--- src/rtl/tt_um_jleugeri_ttt_pkg.sv ---
`default_nettype none
// +-----------------------------------------------------------------------+
// | tt_um_jleugeri_ttt : shared stage encoding, token pair, saturating add |
// | Rev 1.0                                                                |
// +-----------------------------------------------------------------------+
package tt_um_jleugeri_ttt;

  localparam int TOKEN_BITS = 4;

  typedef enum logic [2:0] {
    STAGE_RESET     = 3'd0,
    STAGE_INPUT     = 3'd1,
    STAGE_RECURRENT = 3'd2,
    STAGE_UPDATE    = 3'd3,
    STAGE_OUTPUT    = 3'd4
  } stage_t;

  typedef struct packed {
    logic signed [TOKEN_BITS-1:0] good;
    logic signed [TOKEN_BITS-1:0] bad;
  } token_pair_t;

  // Operands arrive sign-extended to 32 bits; result is clamped to a signed width-bit range.
  function automatic logic signed [31:0] sat_add(input int width,
                                                  input logic signed [31:0] a,
                                                  input logic signed [31:0] b);
    longint sum;
    longint hi;
    longint lo;
    sum = longint'(a) + longint'(b);
    hi  = (longint'(1) << (width - 1)) - 1;
    lo  = -hi - 1;
    if (sum > hi)      sum = hi;
    else if (sum < lo) sum = lo;
    return 32'(sum);
  endfunction

endpackage
`default_nettype wire

--- src/rtl/tt_um_jleugeri_ttt_token_cache.sv ---
`default_nettype none
// +-----------------------------------------------------------------------+
// | tt_um_jleugeri_ttt_token_cache : per-processor saturating token cache |
// | Rev 1.0                                                                |
// +-----------------------------------------------------------------------+
module tt_um_jleugeri_ttt_token_cache
  import tt_um_jleugeri_ttt::*;
#(
  parameter int NUM_PROCESSORS = 10,
  parameter int PID_BITS       = $clog2(NUM_PROCESSORS)
) (
  input  logic                clk,
  input  logic                rst,
  input  logic                clear_i,
  input  logic                add_valid_i,
  input  logic [PID_BITS-1:0] add_addr_i,
  input  token_pair_t         add_pair_i,
  input  logic [PID_BITS-1:0] rd_addr_i,
  output token_pair_t         rd_pair_o
);

  localparam logic [PID_BITS:0] c_NUM_PROC = (PID_BITS+1)'(NUM_PROCESSORS);

  token_pair_t w_entries [NUM_PROCESSORS];
  token_pair_t w_cur;
  token_pair_t w_sum;
  logic        w_add_in_range;
  logic        w_rd_in_range;

  assign w_add_in_range = ({1'b0, add_addr_i} < c_NUM_PROC);
  assign w_rd_in_range  = ({1'b0, rd_addr_i} < c_NUM_PROC);

  assign w_cur      = w_add_in_range ? w_entries[add_addr_i] : '0;
  assign w_sum.good = TOKEN_BITS'(sat_add(TOKEN_BITS, 32'(w_cur.good), 32'(add_pair_i.good)));
  assign w_sum.bad  = TOKEN_BITS'(sat_add(TOKEN_BITS, 32'(w_cur.bad),  32'(add_pair_i.bad)));

  assign rd_pair_o = w_rd_in_range ? w_entries[rd_addr_i] : '0;

  // Out-of-range addresses match no entry, so those adds vanish silently.
  for (genvar i = 0; i < NUM_PROCESSORS; i++) begin : g_entry
    token_pair_t entry_q;
    logic        w_hit;

    assign w_hit        = add_valid_i && w_add_in_range && (add_addr_i == PID_BITS'(i));
    assign w_entries[i] = entry_q;

    always_ff @(posedge clk or posedge rst) begin
      if (rst)          entry_q <= '0;
      else if (clear_i) entry_q <= '0;
      else if (w_hit)   entry_q <= w_sum;
    end
  end

endmodule
`default_nettype wire

--- src/rtl/tt_um_jleugeri_ttt_stage_sequencer.sv ---
`default_nettype none
// +-----------------------------------------------------------------------+
// | tt_um_jleugeri_ttt_stage_sequencer : RESET/INPUT/RECURRENT/UPDATE/    |
// | OUTPUT stage controller owning the new-token cache.        Rev 1.0    |
// +-----------------------------------------------------------------------+
module tt_um_jleugeri_ttt_stage_sequencer
  import tt_um_jleugeri_ttt::*;
#(
  parameter  int NUM_PROCESSORS  = 10,
  parameter  int NEW_TOKENS_BITS = TOKEN_BITS,
  localparam int PID_BITS        = $clog2(NUM_PROCESSORS)
) (
  input  logic                              clock_fast,
  input  logic                              reset,
  input  logic                              hold,
  output logic                              done,
  output stage_t                            stage,
  input  logic                              ext_valid,
  output logic                              ext_ready,
  input  logic                              ext_last,
  input  logic [PID_BITS-1:0]               ext_addr,
  input  logic signed [NEW_TOKENS_BITS-1:0] ext_good,
  input  logic signed [NEW_TOKENS_BITS-1:0] ext_bad,
  output logic                              net_start,
  input  logic                              net_valid_out,
  input  logic [PID_BITS-1:0]               net_target_id,
  input  logic signed [NEW_TOKENS_BITS-1:0] net_good,
  input  logic signed [NEW_TOKENS_BITS-1:0] net_bad,
  input  logic                              net_done,
  output logic                              processor_reset,
  output logic                              proc_valid,
  output logic [PID_BITS-1:0]               processor_id,
  output logic signed [NEW_TOKENS_BITS-1:0] new_good_tokens,
  output logic signed [NEW_TOKENS_BITS-1:0] new_bad_tokens,
  output logic                              out_valid,
  input  logic                              out_ready
);

  localparam logic [PID_BITS-1:0] c_LAST_IDX = PID_BITS'(NUM_PROCESSORS - 1);

  stage_t              stage_q, stage_d, w_next_stage;
  logic                done_q, done_d;
  logic                entry_q, entry_d;
  logic [PID_BITS-1:0] idx_q, idx_d;

  logic                w_ext_fire;
  logic                w_clear;
  logic                w_add_valid;
  logic [PID_BITS-1:0] w_add_addr;
  token_pair_t         w_add_pair;
  token_pair_t         w_rd_pair;

  // entry_q marks the first cycle of every stage.
  assign ext_ready       = (stage_q == STAGE_INPUT) && !entry_q && !done_q;
  assign net_start       = (stage_q == STAGE_RECURRENT) && entry_q;
  assign proc_valid      = (stage_q == STAGE_UPDATE) && !done_q;
  assign out_valid       = (stage_q == STAGE_OUTPUT) && !done_q;
  assign processor_reset = (stage_q == STAGE_RESET);
  assign processor_id    = (proc_valid || out_valid) ? idx_q : '0;
  assign new_good_tokens = proc_valid ? NEW_TOKENS_BITS'(w_rd_pair.good) : '0;
  assign new_bad_tokens  = proc_valid ? NEW_TOKENS_BITS'(w_rd_pair.bad)  : '0;
  assign done            = done_q;
  assign stage           = stage_q;

  assign w_ext_fire = ext_valid && ext_ready;
  assign w_clear    = (stage_q == STAGE_INPUT) && entry_q;

  always_comb begin
    w_add_valid     = 1'b0;
    w_add_addr      = ext_addr;
    w_add_pair.good = TOKEN_BITS'(ext_good);
    w_add_pair.bad  = TOKEN_BITS'(ext_bad);
    if (stage_q == STAGE_INPUT) begin
      w_add_valid = w_ext_fire;
    end else if (stage_q == STAGE_RECURRENT) begin
      w_add_valid     = net_valid_out;
      w_add_addr      = net_target_id;
      w_add_pair.good = TOKEN_BITS'(net_good);
      w_add_pair.bad  = TOKEN_BITS'(net_bad);
    end
  end

  tt_um_jleugeri_ttt_token_cache #(
    .NUM_PROCESSORS(NUM_PROCESSORS),
    .PID_BITS      (PID_BITS)
  ) u_cache (
    .clk        (clock_fast),
    .rst        (reset),
    .clear_i    (w_clear),
    .add_valid_i(w_add_valid),
    .add_addr_i (w_add_addr),
    .add_pair_i (w_add_pair),
    .rd_addr_i  (idx_q),
    .rd_pair_o  (w_rd_pair)
  );

  always_comb begin
    case (stage_q)
      STAGE_RESET:     w_next_stage = STAGE_INPUT;
      STAGE_INPUT:     w_next_stage = STAGE_RECURRENT;
      STAGE_RECURRENT: w_next_stage = STAGE_UPDATE;
      STAGE_UPDATE:    w_next_stage = STAGE_OUTPUT;
      STAGE_OUTPUT:    w_next_stage = STAGE_INPUT;
      default:         w_next_stage = STAGE_RESET;
    endcase
  end

  always_comb begin
    stage_d = stage_q;
    done_d  = done_q;
    idx_d   = idx_q;
    entry_d = 1'b0;
    case (stage_q)
      STAGE_RESET:     done_d = 1'b1;
      STAGE_INPUT:     if (w_ext_fire && ext_last) done_d = 1'b1;
      STAGE_RECURRENT: if (net_done) done_d = 1'b1;
      STAGE_UPDATE: begin
        if (!done_q) begin
          if (idx_q == c_LAST_IDX) done_d = 1'b1;
          else                     idx_d  = idx_q + 1'b1;
        end
      end
      STAGE_OUTPUT: begin
        if (out_valid && out_ready) begin
          if (idx_q == c_LAST_IDX) done_d = 1'b1;
          else                     idx_d  = idx_q + 1'b1;
        end
      end
      default: ;
    endcase
    // hold only gates the hand-off; work inside a stage never waits on it.
    if (done_q && !hold) begin
      stage_d = w_next_stage;
      done_d  = 1'b0;
      idx_d   = '0;
      entry_d = 1'b1;
    end
  end

  always_ff @(posedge clock_fast or posedge reset) begin
    if (reset) begin
      stage_q <= STAGE_RESET;
      done_q  <= 1'b0;
      entry_q <= 1'b0;
      idx_q   <= '0;
    end else begin
      stage_q <= stage_d;
      done_q  <= done_d;
      entry_q <= entry_d;
      idx_q   <= idx_d;
    end
  end

endmodule
`default_nettype wire

--- config.mk ---
export PLATFORM = asap7
export DESIGN_NAME = tt_um_jleugeri_ttt_stage_sequencer
export DESIGN_NICKNAME = d
export VERILOG_FILES = /design/src/rtl/tt_um_jleugeri_ttt_pkg.sv /design/src/rtl/tt_um_jleugeri_ttt_token_cache.sv /design/src/rtl/tt_um_jleugeri_ttt_stage_sequencer.sv
export SDC_FILE = /design/constraint.sdc
export NUM_CORES = 1
export LEC_CHECK = 0
export ABC_CLOCK_PERIOD_IN_PS = 1117
export BUFFER_PORTS_ARGS = -buffer_cell BUFx4_ASAP7_75t_R
export CAP_MARGIN = 5
export CELL_PAD_IN_SITES_DETAIL_PLACEMENT = 0
export CELL_PAD_IN_SITES_GLOBAL_PLACEMENT = 1
export CORE_UTILIZATION = 53
export CORNER = WC
export CTS_CLUSTER_DIAMETER = 20
export DETAILED_ROUTE_END_ITERATION = 10
export PLACE_DENSITY_LB_ADDON = 0.1
export SLEW_MARGIN = 20
export SYNTH_ARGS = -nofsm -noshare
export SYNTH_HDL_FRONTEND = slang
export SYNTH_SLANG_ARGS = --single-unit
--- constraint.sdc ---
# times in ps, capacitances in fF
create_clock -name clock_fast -period 1117 [get_ports clock_fast]
set_input_delay 111.7 -clock clock_fast [delete_from_list [all_inputs] [get_ports clock_fast]]
set_output_delay 111.7 -clock clock_fast [all_outputs]
set_load 0.5 [all_outputs]
Yosys cells after proc, flatten, opt, wreduce, memory -nomap -nowiden
Cells that the tools add are included.
Word-level totals
  input port bits: 32
  output and inout bits: 21
  word-level logic and storage cells: 154
  register bits: 89
Cells by class
  equal/unequal tests: 19
  mux-type cells: 56
  bitwise logic cells: 2
  reduce and logical (&&, ||, !) cells: 42
  add/sub/neg operators: 3
  order comparisons: 8
Operators by type and width (count)
  $mux 8: 28
  $bmux 8 s4: 2
  $mux 4: 13
  $logic_and 1x1->1: 21
  $reduce_bool 2->1: 10
  $eq 4x3->1 const B: 4
  $eq 4x4->1 const B: 3
  $pmux 3 s4: 1
  $add 4x4->5: 2
  $ge 5x5->1 const B: 2
  $gt 5x4->1 const B: 2
  $lt 5x4->1 const B: 2
  $mux 1: 10
  $not 4->5: 2
  $ne 3x1->1 const B: 3
  $eq 4x2->1 const B: 2
  $lt 4x4->1 const B: 2
  $pmux 4 s2: 1
  $eq 3x2->1 const B: 2
  $ne 3x2->1 const B: 2
  $reduce_bool 6->1: 1
  $pmux 1 s5: 1
  $reduce_and 5->1: 1
  $add 4x1->4 const B: 1
  10 further kinds: 12

Longest topological paths before layout
Gate-level depths: netlist of run 1.
  depth after elaboration: 14
  depth in mapped cells: 16
  gate-level depth less buffers: 12

By module
From an unflattened synthesis of run 1, not the netlist that was laid out.
Second synthesis, totals
  cells, all modules: 810
  area, all modules: 99.377 sq um
By module, submodules not included
  tt_um_jleugeri_ttt_token_cache: times used 1, seq. area each 30.326 sq um, area an instance 86.795 sq um, cells each 701
  tt_um_jleugeri_ttt_stage_sequencer: times used 1, seq. area each 3.412 sq um, area an instance 12.583 sq um, cells each 109

Least setup slack after synthesis of run 1
OpenSTA, ideal clock, no wires.
  kind: reg2reg
  start point: register stage_q[2], in the netlist stage[2]
  end point: register u_cache.g_entry[2].entry_q[6] (netlist name)
  period minus slack after synthesis: 735.9 ps
  buffers on the path: 4
  arrival: 702.6 ps
  stages on the path, launching flop included: 17
  setup time: 33.3 ps
  path slack: 381.1 ps
  required time: 1083.7 ps
  cell sequence: DFFASRHQNx1 > BUFx6f > NAND2x2 > OR3x2 > BUFx4f > BUFx3 > AO21x1 > AO21x1 > AND3x1 > AND2x2 > NOR2x1 > FAx1 > XNOR2x2 > XNOR2x2 > AO21x1 > AO32x1 > BUFx2
On the way
  word-level cells in the longest chain between the ends: 14
  elaborated cells on any way between the ends: 29
  classes of those cells: add/sub: 1; order compare: 3; eq/ne: 3; mux: 14; bitwise: 1; reduce/logical: 7
RTL lines
  from (decl): RTL line tt_um_jleugeri_ttt_stage_sequencer.sv:41  | stage_t stage_q, stage_d, w_next_stage;
  from (signal assigned): RTL line tt_um_jleugeri_ttt_stage_sequencer.sv:147  | stage_q <= stage_d;
  $eq 3x2->1: RTL line tt_um_jleugeri_ttt_stage_sequencer.sv:75  | end else if (stage_q == STAGE_RECURRENT) begin
  $mux 4: RTL line tt_um_jleugeri_ttt_stage_sequencer.sv:75
  $mux 4: RTL line tt_um_jleugeri_ttt_stage_sequencer.sv:73  | if (stage_q == STAGE_INPUT) begin
  $not 4->5 (not written as such): RTL line tt_um_jleugeri_ttt_token_cache.sv:33  | assign w_cur = w_add_in_range ? w_entries[add_addr_i] : '0;
  $bmux 8 s4: RTL line tt_um_jleugeri_ttt_token_cache.sv:33
  $mux 8 (not written as such) (2 in series): RTL line tt_um_jleugeri_ttt_token_cache.sv:33
  $mux 8: RTL line tt_um_jleugeri_ttt_token_cache.sv:33
  $add 4x4->5: RTL line tt_um_jleugeri_ttt_pkg.sv:30  | sum = longint'(a) + longint'(b);
  $lt 5x4->1: RTL line tt_um_jleugeri_ttt_pkg.sv:34  | else if (sum < lo) sum = lo;
  $mux 4: RTL line tt_um_jleugeri_ttt_pkg.sv:34
  $mux 4: RTL line tt_um_jleugeri_ttt_pkg.sv:33  | if (sum > hi) sum = hi;
  $mux 8: RTL line tt_um_jleugeri_ttt_token_cache.sv:50  | else if (w_hit) entry_q <= w_sum;
  $mux 8: RTL line tt_um_jleugeri_ttt_token_cache.sv:49  | else if (clear_i) entry_q <= '0;
  to (signal assigned): RTL line tt_um_jleugeri_ttt_token_cache.sv:50
  to (decl): RTL line tt_um_jleugeri_ttt_token_cache.sv:41  | token_pair_t entry_q;
Parallel ways exist; a longest one is shown, timed or not. The select of a mux whose other input is x is not followed.
A chain may end at the register's enable or synchronous reset.

Final worst setup path of run 1
  start point: register stage_q[1], in the netlist stage[1]
  end point: register u_cache.g_entry[2].entry_q[6] (netlist name)
Same word-level chain as after synthesis.

==> flow_summary.ini, run 1 <==
[floorplanning]
coreArea_um2 = 193.3
rows = 51
initial_core_util_pct = 54.25
dieArea_um2 = 258.1
top_level_ports = 53
die_w_um = 16.07
die_y_um = 16.07

[cells_and_area]
area_growth_pct = 5.907
n_antenna_cell = 0
final_cell_area_um2 = 111.1
fin_nets = 923
fillers = 1061
drive_gt1_share_pct = 29.19
final_util_pct = 57.46
layout.cells.non_filler = 996

[detailed_routing]
drt_wl_total_mm = 2.880
top_layer = M5
route.detailed.drc = 0
post_drt_wl_per_cell_um = 2.892
vias = 8605
wl_m4_um = 356
avgViaCountPerCell = 8.640
firstDrtPassIters = 4
routed-wl-m3_mm = 1.423
m2_length_mm = 1.020
ant_nets = 0
dr.first_iter.drc_count = 283

[synth]
syn_area_um2 = 104.9
synth_cells = 828
synth_comb_area_leader = compound AO/OA/AOI/OAI gates
synth_seq_area_share_pct = 32.17
ys_warn_count = 1
synthSimpleGateAreaFrac_pct = 24.40
synth_flop_cell = DFFASRHQNx1
synthXorXnorAreaFrac_pct = 1.070
synth_fa_ha_area_share_pct = 0.5143
synth_compound_area_share_pct = 30.44
synth_seq_cells = 89
async_reset_ff_share_pct = 100.0
ys_types = 48
syn_avg_cell_area_um2 = 0.1267

[timing]
fin_setup_tns_ps = 0
slew_headroom_pct = 24.00
finalCritPeriodShare_pct = 83.17
max_slew.worst_pin.slew_ps = 243.2
slew_violations = 0
rsz0062_at_grt = no
finClkSkew_ps = 8.942
period_needed_ps = 929.0
setup_viol_count_final = 0
hold_violations = 0
fmax_mhz = 1076

[power_and_ir_drop]
p_clk_share_pct = 8.7
switching_share_pct = 46.63
p_per_area_nw_per_um2 = 4252
p_leak_uw = 1.222
max-vdd-ir-drop_v = 0.001291
intPower_uw = 250.9
p_sw_uw = 220.3
power_frac_seq_pct = 27.8
p_total_uw = 472.4
combPwrFrac_pct = 63.5

[critical_path]
critPathKind = register to register
cp-end-kind = register
r2r-start = stage[1]
crit_required_ps = 1187
cp-startpoint = stage[1]
arrival_ps = 999
worstRegToRegCells = 12
crit_path_start_kind = register
crit_path_max_fanout = 17

[cts]
insertion_delay_ps = 99
cts_sinks = 89
clk_path_buf_depth = 2
cts_tree = done
htree_levels = 3
cts_setup_buffers = 0
clk_pin_slew_ps = 46
ctsRootBufferMaster = BUFx4
cts_buffers = 9
post_cts_resized = 0
ctsHoldBuffers = 0

[grt]
grt_pass1_vias = 7304
grt_pass1_wl_mm = 4.235
grt_start_max_net_pins = 77
overflow = 0
grt_use_total_pct = 13.16

[place]
postPlaceCellArea_um2 = 109.3
gp_congestion = 0.6124
placedCellCount = 978
numPortBuffers = 52
post-dp-hpwl_mm = 1.994

[min_path]
min_path_type = input port to asynchronous set/reset pin

[job]
cap_violations = 0

[outcome]
outcome = finished clean
cells in the final DEF, fill, tap and decap left out, types with 5 or more instances in the layout:
cell	n
OR3x1	69
AO21x1	56
AND2x2	48
OAI21x1	27
BUFx2	8
AO32x1	34
BUFx4	61
OA21x2	27
OA211x2	52
DFFASRHQNx1	89
INVx1	75
TIEHIx1	89
AO211x2	9
OA31x2	5
NAND2x1	58
AO221x1	20
AND3x1	67
AOI21x1	11
NOR2x1	22
OR2x2	7
XNOR2x2	5
INVx3	6
through the flow:
| step | worst slack [ps] | hold WS, ps |
|---|---|---|
| after global routing | 168.2 | 57.74 |
| after detailed placement | 211.9 | 106.0 |
| after floorplan | 381.1 | 101.2 |
| after global placement | 227.3 | 105.2 |
| after CTS | 205.1 | 63.43 |
| final | 188.0 | 57.67 |
power by group through the flow:
stage	Sequential, µW	Combinational [µW]	Clock [µW]
global route	133	310	43.4
finish	131	300	41.3
floorplan	122	284	0
detailed placement	132	294	0
CTS	130	295	41.3
global placement	132	291	0
worst max-delay path, stage by stage (launching register included):
cell	delay (ps)
DFFASRHQNx1	188
INVx3	81
NAND2x2	79
AO221x1	103
AO221x1	62
AND3x1	47
AND2x2	38
NOR2x1	22
FAx1	44
XNOR2x2	66
XNOR2x2	43
AO21x1	62
AO32x1	59
flip-flops by register name, indices dropped and copies added (netlist names):
name                     count
entry_q                      1
idx_q                        4
u_cache.g_entry.entry_q     80
stage                        3
done                         1
routing by layer:
metal	track usage (%)	up-vias
M1	-	2975
M2	32.18	4818
M3	26.55	744
M4	2.440	68
M5	2.970	0
M6	0	0
M7	0	-
layout make-up:
type                       count  area (µm²)  area share (%)
tap                          102       2.974           2.678
clock buffer                   9      0.9185          0.8269
sequential                    89       33.74           30.37
clock inverter                 7      0.5540          0.4988
inverter                      77       3.441           3.098
timing repair buffer          63       6.386           5.749
tie                           89       3.893           3.504
multi-input combinational    560       59.18           53.27
cells by family after synthesis:
logic type               count (synthesis)
AO/OA/AOI/OAI                          264
flip-flops                              89
adder cells (fa/ha/maj)                  3
buffers and inverters                  178
other                                    1
XOR/XNOR                                 7
AND/OR/NAND/NOR                        286
cell usage after synthesis, types with 3 or more instances:
cell type | n | area (µm²)
AO21x1 | 56 | 4.899
OA21x2 | 27 | 2.756
NAND2x1 | 58 | 5.074
OA211x2 | 52 | 6.065
AO33x2 | 3 | 0.4374
AO32x1 | 34 | 3.966
AOI22x1 | 4 | 0.5832
BUFx4f | 3 | 0.3499
NOR2x1 | 22 | 1.925
BUFx3 | 8 | 0.6998
AO221x2 | 3 | 0.4811
AND3x1 | 67 | 5.861
OR2x2 | 7 | 0.6124
INVx1 | 76 | 3.324
OA33x2 | 4 | 0.5832
OR3x1 | 69 | 6.036
AOI21x1 | 11 | 1.283
XNOR2x2 | 5 | 0.8019
DFFASRHQNx1 | 89 | 33.74
AO221x1 | 20 | 2.916
OAI21x1 | 27 | 3.149
OA31x2 | 5 | 1.094
AND4x1 | 4 | 0.4082
AND2x2 | 48 | 4.199
BUFx2 | 79 | 5.759
AO211x2 | 9 | 2.100
BUFx6f | 10 | 1.458
final timing paths:
check                           slack, ps                            end
worst max-delay path                  188  u_cache.g_entry[2].entry_q[6]
max in group asynchronous             795  u_cache.g_entry[3].entry_q[7]
worst max register to register        188  u_cache.g_entry[2].entry_q[6]
min in group clock_fast                70                       stage[1]
worst min-delay path                   58  u_cache.g_entry[6].entry_q[2]
worst min register to register        108  u_cache.g_entry[1].entry_q[3]
Note: power is estimated with default switching activity, not from simulation.
==> inputs of run 2 (changes only) <==
- ABC_CLOCK_PERIOD_IN_PS: 1117 -> 810
- CORE_UTILIZATION: 53 -> 45
- clock period: 1117 -> 810 ps (I/O delays scaled with it)
==> run 2 against run 1 <==
Compared with the run above: non-clock buffer count grew 18; core utilization fell by 8.0 points; critical path depth fell by 6; highest routed layer is now M6; global-route usage fell by 1.3 points; clock skew down 0.60 ps; clock power increased by 54%; routed wire length up 3.5%.
==> flow_summary.ini, run 2 (synthesis gave the netlist of run 1 again) <==
[critical_path]
critPathKind = register to output pin
crit_required_ps = 729
crit_path_start_kind = register
arrival_ps = 708
r2r_slack_ps = 24
worstRegToRegCells = 12
crit_end = new_bad_tokens[0]
cp-startpoint = idx_q[1]
crit_path_max_fanout = 15
worst_r2r_endpoint = u_cache.g_entry[4].entry_q[2]
r2r-start = stage[0]
cp-end-kind = output pin

[place]
postPlaceCellArea_um2 = 110.8
post-dp-hpwl_mm = 2.177
gp_congestion = 0.5881
numPortBuffers = 52

[grt]
grt_pass1_wl_mm = 4.373
overflow = 0
grt_pass1_vias = 7487
grt_use_total_pct = 11.81
grt_start_max_net_pins = 66

[power_and_ir_drop]
p_clk_share_pct = 9.5
p_total_uw = 666.9
intPower_uw = 357.5
p_per_area_nw_per_um2 = 5857
max-vdd-ir-drop_v = 0.002344
power_frac_seq_pct = 26.8
p_leak_uw = 1.261
combPwrFrac_pct = 63.7
switching_share_pct = 46.21
p_sw_uw = 308.2

[cells_and_area]
area_growth_pct = 8.548
drive_gt1_share_pct = 30.70
seqCellArea_um2 = 33.74
final_cell_area_um2 = 113.9
n_antenna_cell = 0
fillers = 1250
multi_input_area_um2 = 59.19
mostFrequentLayoutCells = 89 x DFFASRHQNx1, 89 x TIEHIx1, 75 x INVx1, 69 x OR3x1, 67 x AND3x1
regMostFlops = u_cache.g_entry.entry_q
largest_register_ffs = 80
fin_nets = 941

[timing]
slew_violations = 0
slew_headroom_pct = 25.05
fin_setup_tns_ps = 0
finalCritPeriodShare_pct = 97.45
setup_viol_count_final = 0
max_slew.worst_pin.slew_ps = 239.8
fmax_mhz = 1267
period_needed_ps = 789.3
rsz0062_at_grt = no
finClkSkew_ps = 8.341
hold_violations = 0

[floorplanning]
die_y_um = 17.27
initial_core_util_pct = 45.55
die_w_um = 17.27
dieArea_um2 = 298.1
rows = 56
top_level_ports = 53
coreArea_um2 = 230.2

[detailed_routing]
post_drt_wl_per_cell_um = 2.911
avgViaCountPerCell = 8.471
ant_nets = 0
route.detailed.drc = 0
drt_wl_total_mm = 2.981
dr.first_iter.drc_count = 351
vias = 8674
m2_length_mm = 1.103
routed-wl-m3_mm = 1.513
firstDrtPassIters = 5
wl_m4_um = 281

[job]
cap_violations = 0

[cts]
cts_sinks = 89
clk_pin_slew_ps = 47
cts_buffers = 9
htree_levels = 3
cts_tree = done
insertion_delay_ps = 100
clk_path_buf_depth = 2
ctsRootBufferMaster = BUFx4

[min_path]
min_path_type = input port to asynchronous set/reset pin

[outcome]
outcome = finished clean
run 2: changes by cell type in the layout (fill, tap and decap cells not counted), sizes merged:
cell and delta:
CKINVDC +2, BUF +19, INV -3
run 2: worst min path at each step:
stage,from,to
2_1_floorplan,u_cache.g_entry[5].entry_q[7],u_cache.g_entry[5].entry_q[7]
3_3_place_gp,u_cache.g_entry[1].entry_q[3],u_cache.g_entry[1].entry_q[3]
3_5_place_dp,u_cache.g_entry[3].entry_q[7],u_cache.g_entry[3].entry_q[7]
4_1_cts,reset,u_cache.g_entry[6].entry_q[5]
5_1_grt,reset,u_cache.g_entry[4].entry_q[5]
6_report,reset,u_cache.g_entry[6].entry_q[5]
run 2: critical path: stages (launching register included):
cell and delay, ps:
DFFASRHQNx1 175, INVx1 135, OA211x2 108, OR3x1 49
AO33x2 63, AND2x2 33, BUFx4 39
run 2: final cells by class:
| type | count | area share, % |
|---|---|---|
| sequential | 89 | 29.63 |
| tie | 89 | 3.419 |
| clock inverter | 6 | 0.8708 |
| tap | 112 | 2.868 |
| multi-input combinational | 560 | 51.99 |
| clock buffer | 10 | 0.9860 |
| timing repair buffer | 81 | 7.210 |
| inverter | 77 | 3.022 |
run 2: routing by layer:
| metal | global-route usage, % | share of wire [%] | vias to the layer above |
|---|---|---|---|
| M1 | - | - | 3011 |
| M7 | 0 | 0 | - |
| M5 | 2.668 | 2.7 | 4 |
| M3 | 24.78 | 51 | 678 |
| M4 | 1.940 | 9.4 | 94 |
| M6 | 0 | 0.034 | 0 |
| M2 | 27.99 | 37 | 4887 |
run 2: power by group through the flow:
stage               registers (µW)  logic (µW)  clock network, µW
global placement               181         412                  0
detailed placement             181         417                  0
CTS                            178         418               64.1
finish                         179         425               63.5
floorplan                      168         392                  0
global route                   181         441               67.2
run 2: stage by stage:
step	utilization, %	hold WS, ps	worst slack, ps	std cells
after floorplan	-	101.2	74.11	916
after global placement	48.14	106.3	41.87	1003
after detailed placement	48.14	106.2	22.82	1003
after CTS	49.06	40.68	16.29	1019
after global routing	49.45	18.38	3.883	1024
final	49.45	22.24	20.65	1024
run 2: what timing repair did:
item / 4_1_cts / 5_1_grt
resized for setup: 0 / 2
setup buffers: 0 / 2
hold endpoints to repair: 0 / 13
hold buffers: 0 / 1
endpoints found under the setup margin: 0 / 10
==> inputs of run 3 (changes only) <==
- PLACE_DENSITY: unset -> 0.82
- PLACE_DENSITY_LB_ADDON: 0.1 -> unset
==> run 3 against run 2 <==
Compared with the run above: cell area stayed put; setup slack improved by 4.2 ps; critical path depth is 5 higher; die area is the same; global-route usage fell by 0.65 points; critical endpoint is now u_cache.g_entry[9].entry_q[7]; clock skew is 0.093 ps higher; core utilization did not move; routed wire length shrank 6.2%; final cell count increased by 0.49%; clock power down 6.0%; total power decreased by 0.79%; sequential share of layout area unchanged.
==> flow_summary.ini, run 3 (synthesis gave the netlist of run 1 again) <==
[critical_path]
critPathKind = register to register
cp-startpoint = stage[1]
crit_required_ps = 871
worst_r2r_endpoint = u_cache.g_entry[9].entry_q[7]
arrival_ps = 846
r2r-start = stage[1]
r2r_slack_ps = 25
cp-end-kind = register
crit_path_start_kind = register
crit_path_max_fanout = 14
worstRegToRegCells = 11

[detailed_routing]
routed-wl-m3_mm = 1.430
vias = 8495
m2_length_um = 970
wl_m4_um = 358
dr.first_iter.drc_count = 283
post_drt_wl_per_cell_um = 2.718
avgViaCountPerCell = 8.256
route.detailed.drc = 0
ant_nets = 0
drt_wl_total_mm = 2.797
firstDrtPassIters = 4

[power_and_ir_drop]
max-vdd-ir-drop_v = 0.001831
intPower_uw = 358.3
power_frac_seq_pct = 26.7
p_sw_uw = 302.1
combPwrFrac_pct = 64.3
p_per_area_nw_per_um2 = 5811
p_clk_share_pct = 9.0
switching_share_pct = 45.65
p_leak_uw = 1.270

[cts]
cts_sinks = 89
ctsRootBufferMaster = BUFx4
htree_levels = 3
insertion_delay_ps = 99
clk_path_buf_depth = 2
post_cts_resized = 0
cts_tree = done
cts_buffers = 9
cts_setup_buffers = 0
clk_pin_slew_ps = 40

[grt]
grt_pass1_vias = 7219
grt_use_total_pct = 11.16
overflow = 0
grt_pass1_wl_mm = 4.184
grt_start_max_net_pins = 67

[floorplanning]
dieArea_um2 = 298.1
top_level_ports = 53
initial_core_util_pct = 45.55
rows = 56
coreArea_um2 = 230.2
die_y_um = 17.27
die_w_um = 17.27

[cells_and_area]
fillers = 1269
area_growth_pct = 8.548
regMostFlops = u_cache.g_entry.entry_q
drive_gt1_share_pct = 30.97
n_antenna_cell = 0
seqCellArea_um2 = 33.74
largest_register_ffs = 80
fin_nets = 946
final_cell_area_um2 = 113.9
layout.cells.non_filler = 1029
final_util_pct = 49.45
multi_input_area_um2 = 59.18
mostFrequentLayoutCells = 89 x DFFASRHQNx1, 89 x TIEHIx1, 75 x INVx1, 69 x OR3x1, 67 x AND3x1

[place]
gp_congestion = 0.6296
numPortBuffers = 52
post-dp-hpwl_mm = 2.015
placedCellCount = 1008
postPlaceCellArea_um2 = 111.2

[timing]
period_needed_ps = 785.2
fmax_mhz = 1274
slew_headroom_pct = 28.78
fin_setup_tns_ps = 0
finalCritPeriodShare_pct = 96.93
finClkSkew_ps = 8.434
max_slew.worst_pin.slew_ps = 227.9
setup_viol_count_final = 0
slew_violations = 0
rsz0062_at_grt = no
hold_violations = 0

[min_path]
min_path_type = input port to asynchronous set/reset pin

[job]
cap_violations = 0

[outcome]
outcome = finished clean
-- run 3: routing by layer --
metal / global-route usage [%] / part of all wire (%)
M2: 26.74 / 35
M3: 23.62 / 51
M4: 2.123 / 13
M5: 1.617 / 1.2
M6: 0 / 0.11
M7: 0 / 0
-- run 3: through the flow --
stage          power, µW  hold WS, ps  setup slack, ps
2_1_floorplan      560.3        101.2            74.11
3_3_place_gp       593.8        107.2            53.86
3_5_place_dp       596.6        108.5            43.99
4_1_cts            655.3        42.71            38.79
5_1_grt            685.6        18.72            7.974
6_report           661.6        24.75            24.84
-- run 3: final cells by class --
| cell class | instances | area share [%] |
|---|---|---|
| sequential | 89 | 29.63 |
| clock inverter | 4 | 0.2817 |
| tap | 112 | 2.868 |
| tie | 89 | 3.419 |
| timing repair buffer | 86 | 7.683 |
| clock buffer | 12 | 1.114 |
| multi-input combinational | 560 | 51.98 |
| inverter | 77 | 3.022 |
-- run 3: worst max-delay path: stages (launching register included) --
cell	delay, ps
DFFASRHQNx1	133
BUFx2	63
OR3x1	52
BUFx2	54
NAND2x1	52
BUFx2	71
AO21x1	40
AOI21x1	23
OR3x1	48
OA31x2	68
AO21x1	101
OAI21x1	39
-- run 3: worst max path at each step --
| stage | endpoint | slack, ps | depth (start not counted) |
|---|---|---|---|
| floorplan | u_cache.g_entry[2].entry_q[6] | 74 | 16 |
| global placement | u_cache.g_entry[7].entry_q[7] | 54 | 11 |
| detailed placement | u_cache.g_entry[4].entry_q[2] | 44 | 12 |
| CTS | u_cache.g_entry[4].entry_q[2] | 39 | 12 |
| global route | u_cache.g_entry[9].entry_q[7] | 8 | 11 |
| finish | u_cache.g_entry[9].entry_q[7] | 25 | 11 |
-- run 3: timing repair --
action                                  CTS  global route
endpoints found under the setup margin    0             0
endpoints found under the hold margin     0             8
hold buffers                              0             1
-- run 3: power by group through the flow --
stage                     Clock, µW  Combinational (µW)  Sequential, µW
after floorplan                   0                 392             168
after global placement            0                 415             179
after detailed placement          0                 418             179
after CTS                      60.0                 419             176
after global routing           62.8                 444             179
final                          59.7                 425             177
